**config.mk**
```make
export PLATFORM = asap7
export DESIGN_NAME = key_cond
export DESIGN_NICKNAME = d
export VERILOG_FILES = /design/src/rtl/key_cond_pkg.sv /design/src/rtl/key_debounce_1.sv /design/src/rtl/key_cond.sv
export SDC_FILE = /design/constraint.sdc
export NUM_CORES = 1
export LEC_CHECK = 0
export BUFFER_PORTS_ARGS = -buffer_cell BUFx2_ASAP7_75t_R
export CORE_UTILIZATION = 45
export CORNER = WC
export CTS_BUF_LIST = BUFx8_ASAP7_75t_R
export DETAILED_ROUTE_END_ITERATION = 12
export GPL_TIMING_DRIVEN = 0
export PLACE_DENSITY = 0.68
export SLEW_MARGIN = 20
export SYNTH_ARGS = -nofsm -noshare
export SYNTH_HDL_FRONTEND = slang
export SYNTH_HIERARCHICAL = 1
export SYNTH_MINIMUM_KEEP_SIZE = 0
export SYNTH_SLANG_ARGS = --single-unit
export TNS_END_PERCENT = 1
```
**constraint.sdc**
```tcl
# times in ps, capacitances in fF
create_clock -name clk1khz -period 520 [get_ports clk1khz]
set_input_delay 52 -clock clk1khz [delete_from_list [all_inputs] [get_ports clk1khz]]
set_output_delay 52 -clock clk1khz [all_outputs]
set_load 1 [all_outputs]
```
**src/rtl/key_cond_pkg.sv**
```systemverilog
// rtl/key_cond_pkg.sv - shared key indices, default key count and counter width helper for key_cond
package key_cond_pkg;

  // button channel indices as wired on the board
  localparam int KEY_CAT       = 0;
  localparam int KEY_DOG       = 1;
  localparam int KEY_MOUSE     = 2;
  localparam int KEY_HUMAN     = 3;

  localparam int NKEYS_DEFAULT = 4;

  // one counter width serves both the debounce and the repeat timer
  function automatic int cnt_w_f(input int db_ms, input int repeat_ms);
    int m;
    m = (db_ms > repeat_ms) ? db_ms : repeat_ms;
    return $clog2(m + 1);
  endfunction

endpackage

```
**src/rtl/key_debounce_1.sv**
```systemverilog
// rtl/key_debounce_1.sv - one key: synchronizer, debounce counter, level and rise detect, optional KEY_AUTOREPEAT_EN repeat timer
module key_debounce_1
  import key_cond_pkg::*;
#(
  parameter int DB_MS     = 20,
  parameter int REPEAT_MS = 500
) (
  input  logic clk1khz,
  input  logic rst,
  input  logic off,
  input  logic key_raw,
  output logic level,
  output logic rise
);

  localparam int               CNT_W   = cnt_w_f(DB_MS, REPEAT_MS);
  localparam logic [CNT_W-1:0] DB_LAST = CNT_W'(DB_MS - 1);

  logic             s1;
  logic             s2;
  logic [CNT_W-1:0] cnt;
  logic             mismatch;
  logic             qualify;
  logic             first_rise;

  // qualify fires on the DB_MS-th consecutive edge where the synced input disagrees with level
  assign mismatch   = (s2 != level);
  assign qualify    = mismatch && (cnt == DB_LAST);
  assign first_rise = qualify && !level;

  // two-flop synchronizer for the asynchronous button input
  always_ff @(posedge clk1khz) begin
    if (rst) begin
      s1 <= 1'b0;
      s2 <= 1'b0;
    end else begin
      s1 <= key_raw;
      s2 <= s1;
    end
  end

  // debounce: any agreeing sample restarts the count, a full run toggles the level
  always_ff @(posedge clk1khz) begin
    if (rst) begin
      cnt   <= '0;
      level <= 1'b0;
    end else if (!mismatch) begin
      cnt   <= '0;
    end else if (qualify) begin
      cnt   <= '0;
      level <= ~level;
    end else begin
      cnt   <= cnt + CNT_W'(1);
    end
  end

`ifdef KEY_AUTOREPEAT_EN
  localparam logic [CNT_W-1:0] REP_LAST = CNT_W'(REPEAT_MS - 1);

  logic [CNT_W-1:0] rep_cnt;
  logic             rep_arm;
  logic             rep_fire;

  // only armed by a rise seen outside off, so a key held across off never repeats
  assign rep_fire = rep_arm && level && !qualify && (rep_cnt == REP_LAST);

  // repeat timer: restarts at each first rise, cleared by release, rst and off
  always_ff @(posedge clk1khz) begin
    if (rst || off) begin
      rep_cnt <= '0;
      rep_arm <= 1'b0;
    end else if (first_rise) begin
      rep_cnt <= '0;
      rep_arm <= 1'b1;
    end else if (!level || qualify) begin
      rep_cnt <= '0;
      rep_arm <= 1'b0;
    end else if (rep_fire) begin
      rep_cnt <= '0;
    end else if (rep_arm) begin
      rep_cnt <= rep_cnt + CNT_W'(1);
    end
  end

  assign rise = (first_rise || rep_fire) && !off;
`else
  assign rise = first_rise && !off;
`endif

endmodule

```
**src/rtl/key_cond.sv**
```systemverilog
// rtl/key_cond.sv - button conditioning top: per-key debounce, press pulses, latched requests and drop flags (option KEY_AUTOREPEAT_EN)
module key_cond
  import key_cond_pkg::*;
#(
  parameter int NKEYS     = NKEYS_DEFAULT,
  parameter int DB_MS     = 20,
  parameter int REPEAT_MS = 500
) (
  input  logic             clk1khz,
  input  logic             rst,
  input  logic             off,
  input  logic [NKEYS-1:0] key_raw,
  input  logic [NKEYS-1:0] key_ack,
  output logic [NKEYS-1:0] key_level,
  output logic [NKEYS-1:0] key_pulse,
  output logic [NKEYS-1:0] key_req,
  output logic [NKEYS-1:0] key_drop
);

  logic [NKEYS-1:0] key_rise;

  for (genvar i = 0; i < NKEYS; i++) begin : g_key
    key_debounce_1 #(
      .DB_MS     (DB_MS),
      .REPEAT_MS (REPEAT_MS)
    ) u_db (
      .clk1khz (clk1khz),
      .rst     (rst),
      .off     (off),
      .key_raw (key_raw[i]),
      .level   (key_level[i]),
      .rise    (key_rise[i])
    );
  end

  // request latch: a new press beats a same-edge ack; a press onto an unacked request is a drop
  always_ff @(posedge clk1khz) begin
    if (rst || off) begin
      key_pulse <= '0;
      key_req   <= '0;
      key_drop  <= '0;
    end else begin
      key_pulse <= key_rise;
      key_req   <= key_rise | (key_req & ~key_ack);
      key_drop  <= key_drop | (key_rise & key_req & ~key_ack);
    end
  end

endmodule

```
==> impl_metrics.yaml, run 1 <==
status:
  status: "completed"
timing:
  finalSetupTns_ps: 0
  timing.fmax_mhz: 2551
  slew_violations: 0
  setup_violations: 0
  max_slew_margin: 0.6694
  worst_slack_ps: 128.0
  final.period_utilization: 0.7539
  period_minus_slack_ps: 392.0
  skew_ps: 3.784
  timing.hold.ws_ps: 8.015
  rsz0062_at_grt: "false"
  worst_pin_slew_ps: 105.8
  final_hold_viol_count: 0
critical_path:
  worstSetupStartpoint: "g_key[2].u_db/cnt[0]$_SDFF_PP0_"
  critPathKind: "flop to flop"
  max_stage_delay_ps: 108
  r2r_slack_ps: 128
  crit_path_cell_trace: "OR4x2, OR5x1, XOR2x2, AND2x4"
  worst_setup_path_end_kind: "flop"
  r2r_cells: 4
  r2r_end: "g_key[2].u_db/cnt[8]$_SDFF_PP0_"
  critical_path_buf_inv_count: 0
  crit_family: "simple AND/OR/NAND/NOR gates"
  r2r-start: "g_key[2].u_db/cnt[0]$_SDFF_PP0_"
  cpMaxStageDelayCell: "DFFHQNx1"
  cp_max_fo: 6
  worst_ep_required_time_ps: 575
  crit_path_start_kind: "flop"
  crit_arrival_ps: 447
  path_depth: 4
clock_network:
  clkTransAtPathRegs_ps: 22
  cts.path.max_buffers: 2
  clock-sinks: 60
  holdBufCountCts: 0
  cts_root_buffer: "BUFx8"
  cts_tree: "done"
  cts_resized: 0
  numCtsBuffers: 9
  htreeDepth: 3
  clk_latency_ps: 73
  postCtsSetupBuffers: 0
route:
  routed-via-count: 2117
  drt-total-wl_um: 488
  wl_per_cell_um: 1.371
  drc: 0
  viasPerCell: 5.947
  drtIter0Drc: 46
  drt-pass1-iter-count: 3
  ant_nets: 0
placement:
  dp_hpwl_um: 348.2
  place_congestion: 0.5191
  dp_slack_ps: 124.6
  portBuffers: 26
pwr:
  leakagePower_nw: 559.5
  p_seq_frac: 0.524
  switchingPower_mw: 0.04365
  p_sw_frac: 0.2090
  p_int_mw: 0.1646
  power_density_nw_per_um2: 5024
  comb_power_share: 0.029
  total_power_mw: 0.2088
  ir_worst_vdd_uv: 1932
  clkPwrFrac: 0.448
floorplanning:
  coreArea_sq_um: 76.52
  die_x_um: 10.91
  floorplan.initialDensity: 0.4665
  die_y_um: 10.91
  die_area_sq_um: 118.9
  rows: 32
  ioPinCount: 27
grt:
  grt-ovfl-total: 0
  grt_pass1_vias: 1914
  grt_max_degree: 11
  grtUsageTotal: 0.05363
  grt_pass1_wl_um: 819
synth:
  synth-seq-cells: 60
  syn_inst: 250
  synth_cell_type_count: 21
  synth_area_leaders: "DFFHQNx1 (49%), AND3x1 (6.9%), AND2x2 (5.6%)"
  synth_seq_area_share: 0.4902
  netlist_area_sq_um: 35.69
  netlist.area_leader.share: 0.4902
  synth_warnings: 36
  synth_area_per_cell_sq_um: 0.1428
  synth_nets: 261
  synth_top_area_cell: "DFFHQNx1"
layout:
  drive_gt1_frac: 0.3664
  area_growth_pct: 16.46
  final_util: 0.5433
  num_antenna_cells: 0
  nNetsFinal: 298
worst_hold_path:
  min_path_type: "primary input to flop"
  worstHoldStart: "key_raw[1]"
  worstHoldPathCells: 2
  hold_end: "g_key[1].u_db/s1$_SDFF_PP0_"
run:
  max-cap-violations: 0
-- flip-flops by register name, summed over array words and instances, names as in the netlist --
signal / cells
key_pulse: 4
g_key.u_db/s2: 4
g_key.u_db/level: 4
key_req: 4
g_key.u_db/s1: 4
g_key.u_db/cnt: 36
key_drop: 4
-- layout by cell type, fill, tap and decap left out, drive strengths merged --
cell    count
DFFHQN     60
BUF        37
INV        34
AND3       28
AND2       28
NAND2      16
NOR2       13
XOR2       12
OA21        8
AND4        8
AOI21       8
OR4         8
OR3         8
OAI21       8
AO21        4
AND5        4
XNOR2       4
OR5         4
-- Yosys cell counts --
| master | instances |
|---|---|
| AND2x2 | 23 |
| AND2x4 | 5 |
| AND3x1 | 28 |
| AND4x1 | 8 |
| AND5x1 | 4 |
| AO21x1 | 4 |
| AOI21x1 | 8 |
| BUFx6f | 1 |
| DFFHQNx1 | 60 |
| INVx1 | 24 |
| INVx2 | 4 |
| NAND2x1 | 16 |
| NOR2x1 | 12 |
| NOR2x2 | 1 |
| OA21x2 | 8 |
| OAI21x1 | 8 |
| OR3x1 | 8 |
| OR4x2 | 8 |
| OR5x1 | 4 |
| XNOR2x2 | 4 |
| XOR2x2 | 12 |
-- cell type report --
class                      instances  area, sq um
fill                             410        34.95
sequential                        60        17.50
multi-input combinational        161        16.77
timing repair buffer              26        1.895
tap                               64        1.866
clock buffer                      10        1.750
inverter                          28        1.283
clock inverter                     6       0.3645
buffer                             1       0.1458
-- worst max-delay path by stage --
stage                                           end  slack [ps]
finish              g_key[2].u_db/cnt[8]$_SDFF_PP0_         128
global placement    g_key[0].u_db/cnt[8]$_SDFF_PP0_         127
CTS                 g_key[2].u_db/cnt[8]$_SDFF_PP0_         127
global route        g_key[2].u_db/cnt[8]$_SDFF_PP0_         119
detailed placement  g_key[2].u_db/cnt[8]$_SDFF_PP0_         125
floorplan           g_key[0].u_db/cnt[8]$_SDFF_PP0_         140
-- per-layer routing --
layer	part of all wire	wire length, um	track usage
M3	0.42	206	0.08705
M5	0.039	19	0.03194
M6	0	0	0
M7	0	0	0
M4	0.049	24	0.01906
M2	0.49	238	0.1284
-- kinds of logic after synthesis --
| logic type | Yosys count | synth area share |
|---|---|---|
| compound gates | 28 | 0.08497 |
| xor+xnor | 16 | 0.07190 |
| buf+inv | 29 | 0.04003 |
| flops | 60 | 0.4902 |
| simple gates | 117 | 0.3129 |
-- stage by stage --
stage	cells	area, sq um
finish	356	41.57
global route	356	41.57
CTS	356	41.57
detailed placement	340	39.45
global placement	340	39.45
floorplan	250	35.69
-- worst reg2reg max path, stage delays in order, from the launching register on --
cell and delay, ps:
DFFHQNx1 108, OR4x2 93, OR5x1 88, XOR2x2 58
AND2x4 26
-- power groups by stage --
stage	combinational, mW	sequential, mW	clock (mW)
finish	0.00597	0.109	0.0935
global route	0.00630	0.109	0.0983
CTS	0.00603	0.109	0.0945
detailed placement	0.00601	0.113	0
global placement	0.00597	0.113	0
floorplan	0.00402	0.113	0
(Power assumes the default switching activity.)
==> run 2, diff against run 1 <==
--- a/config.mk
+++ b/config.mk
@@ -11,7 +11,7 @@
 export CTS_BUF_LIST = BUFx8_ASAP7_75t_R
 export DETAILED_ROUTE_END_ITERATION = 12
 export GPL_TIMING_DRIVEN = 0
-export PLACE_DENSITY = 0.68
+export PLACE_DENSITY = 0.71
 export SLEW_MARGIN = 20
 export SYNTH_ARGS = -nofsm -noshare
 export SYNTH_HDL_FRONTEND = slang
==> constraint.sdc (replaced) <==
# times in ps, capacitances in fF
create_clock -name clk1khz -period 348 [get_ports clk1khz]
set_input_delay 34.8 -clock clk1khz [delete_from_list [all_inputs] [get_ports clk1khz]]
set_output_delay 34.8 -clock clk1khz [all_outputs]
set_load 1 [all_outputs]
==> impl_metrics.yaml, run 2 (synthesis gave the netlist of run 1 again) <==
critical_path:
  r2r_cells: 4
  crit_arrival_ps: 415
  cp_max_fo: 6
  critPathKind: "flop to flop"
  r2r_slack_ps: -13
  worst_ep_required_time_ps: 403
  r2r_end: "g_key[3].u_db/cnt[8]$_SDFF_PP0_"
  r2r-start: "g_key[3].u_db/cnt[1]$_SDFF_PP0_"
  endpoint: "g_key[3].u_db/cnt[8]$_SDFF_PP0_"
  worstSetupStartpoint: "g_key[3].u_db/cnt[1]$_SDFF_PP0_"
  worst_setup_path_end_kind: "flop"
  crit_path_start_kind: "flop"
grt:
  grt_pass1_wl_um: 922
  grt-ovfl-total: 0
  grt_pass1_vias: 2199
  grtUsagem2: 0.1352
  use_m3: 0.1101
  grtUsageTotal: 0.05904
  grt_max_degree: 11
  grt-busiest-layer: "M2"
  grt_util_m4: 0.01739
timing:
  slew_violations: 0
  worst_slack_ps: -12.91
  period_minus_slack_ps: 360.9
  rsz0062_at_grt: "true"
  worst_pin_slew_ps: 108.7
  timing.fmax_mhz: 2771
  final.period_utilization: 1.037
  final_hold_viol_count: 0
  timing.hold.ws_ps: 5.866
  max_slew_margin: 0.6605
  skew_ps: 4.322
  setup_violations: 5
clock_network:
  clk_latency_ps: 74
  cts.path.max_buffers: 2
  numCtsBuffers: 9
  clkTransAtPathRegs_ps: 22
  htreeDepth: 3
  cts_tree: "done"
  cts_root_buffer: "BUFx8"
  clock-sinks: 60
layout:
  multi_input_area_sq_um: 17.13
  drive_gt1_frac: 0.4371
  nNetsFinal: 325
  final_cell_mix: "DFFHQNx1 (60), BUFx2 (50), AND3x1 (28)"
  final_util: 0.5743
  layout_commonest_cell: "DFFHQNx1"
  nFillCells: 401
  area_growth_pct: 23.12
  regMostFlops: "g_key.u_db/cnt"
  ff_latch_area_sq_um: 17.50
  largest_reg_flops: 36
  fin_area_sq_um: 43.94
  final_cells: 382
  num_antenna_cells: 0
route:
  wl_m2_um: 245
  wl_per_cell_um: 1.427
  drtIter0Drc: 58
  routed-via-count: 2264
  drt-total-wl_um: 545
  drt-pass1-iter-count: 4
  ant_nets: 0
  m4_length_um: 29
  drc: 0
  viasPerCell: 5.927
  wl_m3_um: 252
floorplanning:
  die_x_um: 10.91
  rows: 32
  ioPinCount: 27
  floorplan.initialDensity: 0.4665
  die_y_um: 10.91
  die_area_sq_um: 118.9
  coreArea_sq_um: 76.52
placement:
  portBuffers: 26
  dp_hpwl_um: 361.2
  place_congestion: 0.5183
  postPlaceCellArea_sq_um: 39.45
  placedCellCount: 340
run:
  max-cap-violations: 0
status:
  violations: "negative setup slack"
  status: "finished with violations"
pwr:
  ir_worst_vdd_uv: 2147
  power_density_nw_per_um2: 7115
  total_power_mw: 0.3126
  leakagePower_nw: 605.0
worst_hold_path:
  min_path_type: "primary input to flop"
## run 2: per-stage QoR
stage,setup slack [ps],setup TNS [ps]
floorplan,-20.79,-126.7
global placement,-32.38,-247.5
detailed placement,-33.02,-266.9
CTS,-13.35,-68.67
global route,-20.97,-104.6
finish,-12.91,-51.37
## run 2: area by class of cell
class | count | share of cell area
multi-input combinational | 161 | 0.3898
clock inverter | 5 | 0.007631
tap | 64 | 0.04247
inverter | 28 | 0.02986
clock buffer | 10 | 0.03981
timing repair buffer | 53 | 0.08892
sequential | 60 | 0.3981
buffer | 1 | 0.003318
## run 2: critical path, stage by stage, from the launching register on
cell and delay, ps:
DFFHQNx1 97, OR4x2 90, OR5x1 73, XOR2x2 55
AND2x4 26
## run 2: what timing repair did
item	in CTS	in global routing
gates resized for setup	2	3
hold endpoints to repair	4	0
gates cloned	0	0
endpoints found under the setup margin	12	10
hold buffers	4	0
pin swaps	4	6
setup buffers	20	3
## run 2: worst min-delay path by stage
| stage | start | endpoint | slack [ps] | depth (start not counted) |
|---|---|---|---|---|
| 2_1_floorplan | rst | g_key[0].u_db/s2$_SDFF_PP0_ | 28 | 1 |
| 3_3_place_gp | key_raw[3] | g_key[3].u_db/s1$_SDFF_PP0_ | 70 | 2 |
| 3_5_place_dp | key_raw[2] | g_key[2].u_db/s1$_SDFF_PP0_ | 70 | 2 |
| 4_1_cts | rst | g_key[0].u_db/s2$_SDFF_PP0_ | 7 | 2 |
| 5_1_grt | rst | g_key[0].u_db/s2$_SDFF_PP0_ | 8 | 2 |
| 6_report | rst | g_key[1].u_db/s2$_SDFF_PP0_ | 6 | 2 |
## run 2: power breakdown
group | internal (mW) | leakage (nW) | total (mW) | switching, mW
clock | 0.0798 | 37.6 | 0.139 | 0.0595
combinational | 0.00490 | 415 | 0.0102 | 0.00491
sequential | 0.162 | 153 | 0.163 | 0.000692
## run 2: metal layers
| layer | vias up | share of wire |
|---|---|---|
| M4 | 19 | 0.053 |
| M6 | 0 | 0 |
| M5 | 0 | 0.033 |
| M3 | 89 | 0.46 |
| M1 | 971 | - |
| M2 | 1185 | 0.45 |
| M7 | - | 0 |
==> run 3, diff against run 2 <==
==> constraint.sdc (replaced) <==
# times in ps, capacitances in fF
create_clock -name clk1khz -period 310 [get_ports clk1khz]
set_input_delay 31 -clock clk1khz [delete_from_list [all_inputs] [get_ports clk1khz]]
set_output_delay 31 -clock clk1khz [all_outputs]
set_load 1 [all_outputs]
==> impl_metrics.yaml, run 3 (synthesis gave the netlist of run 1 again) <==
floorplanning:
  floorplan.initialDensity: 0.4665
  rows: 32
  die_area_sq_um: 118.9
  die_x_um: 10.91
  coreArea_sq_um: 76.52
  die_y_um: 10.91
  ioPinCount: 27
run:
  max-cap-violations: 0
route:
  drc: 0
  wl_m3_um: 260
  drt-total-wl_um: 560
  drtIter0Drc: 47
  routed-via-count: 2309
  wl_per_cell_um: 1.432
  viasPerCell: 5.905
  drt-pass1-iter-count: 2
  ant_nets: 0
  m4_length_um: 29
  wl_m2_um: 252
critical_path:
  critPathKind: "flop to flop"
  worst_setup_path_end_kind: "flop"
  cp_max_fo: 5
  cpMaxStageDelayCell: "DFFHQNx1"
  worst_ep_required_time_ps: 369
  crit_path_start_kind: "flop"
  r2r-start: "g_key[1].u_db/cnt[3]$_SDFF_PP0_"
  crit_path_cell_trace: "OR4x2, OR5x1, XOR2x2, AND2x4"
  worstSetupStartpoint: "g_key[1].u_db/cnt[3]$_SDFF_PP0_"
  max_stage_delay_ps: 96
  crit_arrival_ps: 408
timing:
  max_slew_margin: 0.6659
  slew_violations: 0
  worst_slack_ps: -39.34
  timing.fmax_mhz: 2863
  final_hold_viol_count: 0
  setup_violations: 26
  rsz0062_at_grt: "true"
  finalSetupTns_ps: -485.5
  skew_ps: 4.354
  period_minus_slack_ps: 349.3
  worst_pin_slew_ps: 106.9
  final.period_utilization: 1.127
grt:
  grt-ovfl-total: 0
  grt_max_degree: 11
  grt_pass1_wl_um: 942
  grtUsageTotal: 0.06028
  grt_pass1_vias: 2260
pwr:
  leakagePower_nw: 623.8
  power_density_nw_per_um2: 7793
  total_power_mw: 0.3507
  ir_worst_vdd_uv: 2407
worst_hold_path:
  min_path_type: "primary input to flop"
  worstHoldStart: "rst"
clock_network:
  clock-sinks: 60
  clkTransAtPathRegs_ps: 22
  htreeDepth: 3
  numCtsBuffers: 9
  cts_tree: "done"
  clk_latency_ps: 74
  cts_root_buffer: "BUFx8"
  cts.path.max_buffers: 2
layout:
  drive_gt1_frac: 0.4526
  final_cell_mix: "DFFHQNx1 (60), BUFx2 (54), AND3x1 (28)"
  regMostFlops: "g_key.u_db/cnt"
  largest_reg_flops: 36
  nFillCells: 395
  final_util: 0.5880
  area_growth_pct: 26.06
  ff_latch_area_sq_um: 17.50
  layout_commonest_cell: "DFFHQNx1"
  nNetsFinal: 334
  num_antenna_cells: 0
  multi_input_area_sq_um: 17.48
placement:
  portBuffers: 26
  dp_hpwl_um: 361.2
  dp_slack_ps: -71.02
  place_congestion: 0.5183
status:
  status: "finished with violations"
  violations: "negative setup slack"
==> run 3: cell types whose count changed in the layout (fill, tap and decap cells not counted) <==
| cell | previous run | this run |
|---|---|---|
| INVx1 | 22 | 24 |
| AND5x2 | 2 | 4 |
| INVx2 | 8 | 6 |
| AND5x1 | 2 | 0 |
| BUFx3 | 3 | 8 |
| BUFx2 | 50 | 54 |
==> run 3: final timing paths <==
check	end	slack [ps]	depth (start not counted)
setup reg to reg	g_key[1].u_db/cnt[8]$_SDFF_PP0_	-39	4
setup / recovery	g_key[1].u_db/cnt[8]$_SDFF_PP0_	-39	4
hold / removal	g_key[1].u_db/s2$_SDFF_PP0_	2	2
hold reg to reg	g_key[0].u_db/s2$_SDFF_PP0_	72	1
==> run 3: routing by layer <==
metal	vias to the layer above	part of all wire	track usage
M1	989	-	-
M2	1212	0.45	0.1365
M3	90	0.46	0.1139
M4	18	0.052	0.01805
M5	0	0.032	0.02639
M6	0	0	0
M7	-	0	0
==> run 3: cell type report <==
type                    instances  area share
plain buffers                   1    0.003240
clock buffers                  10     0.03889
clock inverters                 5    0.007453
inverters                      28     0.02852
multi-input cells             161      0.3885
flip-flops and latches         60      0.3889
well taps                      64     0.04148
repair buffers                 62      0.1030
==> run 3: critical path: cells and delay by family, from the launching register on <==
kind,cells,cell delay [ps]
xor+xnor,1,56
flops,1,96
simple gates,3,182
==> run 3: timing repair <==
action                                  in CTS  in global routing
hold buffers                                 4                  0
resized for setup                            4                  4
cloned                                       0                  0
endpoints found under the hold margin        4                  0
pin swaps                                   17                 23
endpoints found under the setup margin      52                 49
setup buffers                               31                  1
==> run 3: stage by stage <==
| stage | std cells | hold WS, ps | area, sq um |
|---|---|---|---|
| floorplan | 250 | 23.76 | 35.69 |
| global placement | 340 | 66.37 | 39.45 |
| detailed placement | 340 | 66.62 | 39.45 |
| CTS | 390 | 3.184 | 44.54 |
| global route | 391 | 3.798 | 44.99 |
| finish | 391 | 1.914 | 44.99 |
==> run 3: where the power goes <==
part | internal, mW | total, mW | leakage (nW) | switching (mW)
Clock | 0.0896 | 0.156 | 37.6 | 0.0665
Combinational | 0.00551 | 0.0115 | 433 | 0.00552
Sequential | 0.182 | 0.183 | 153 | 0.000784
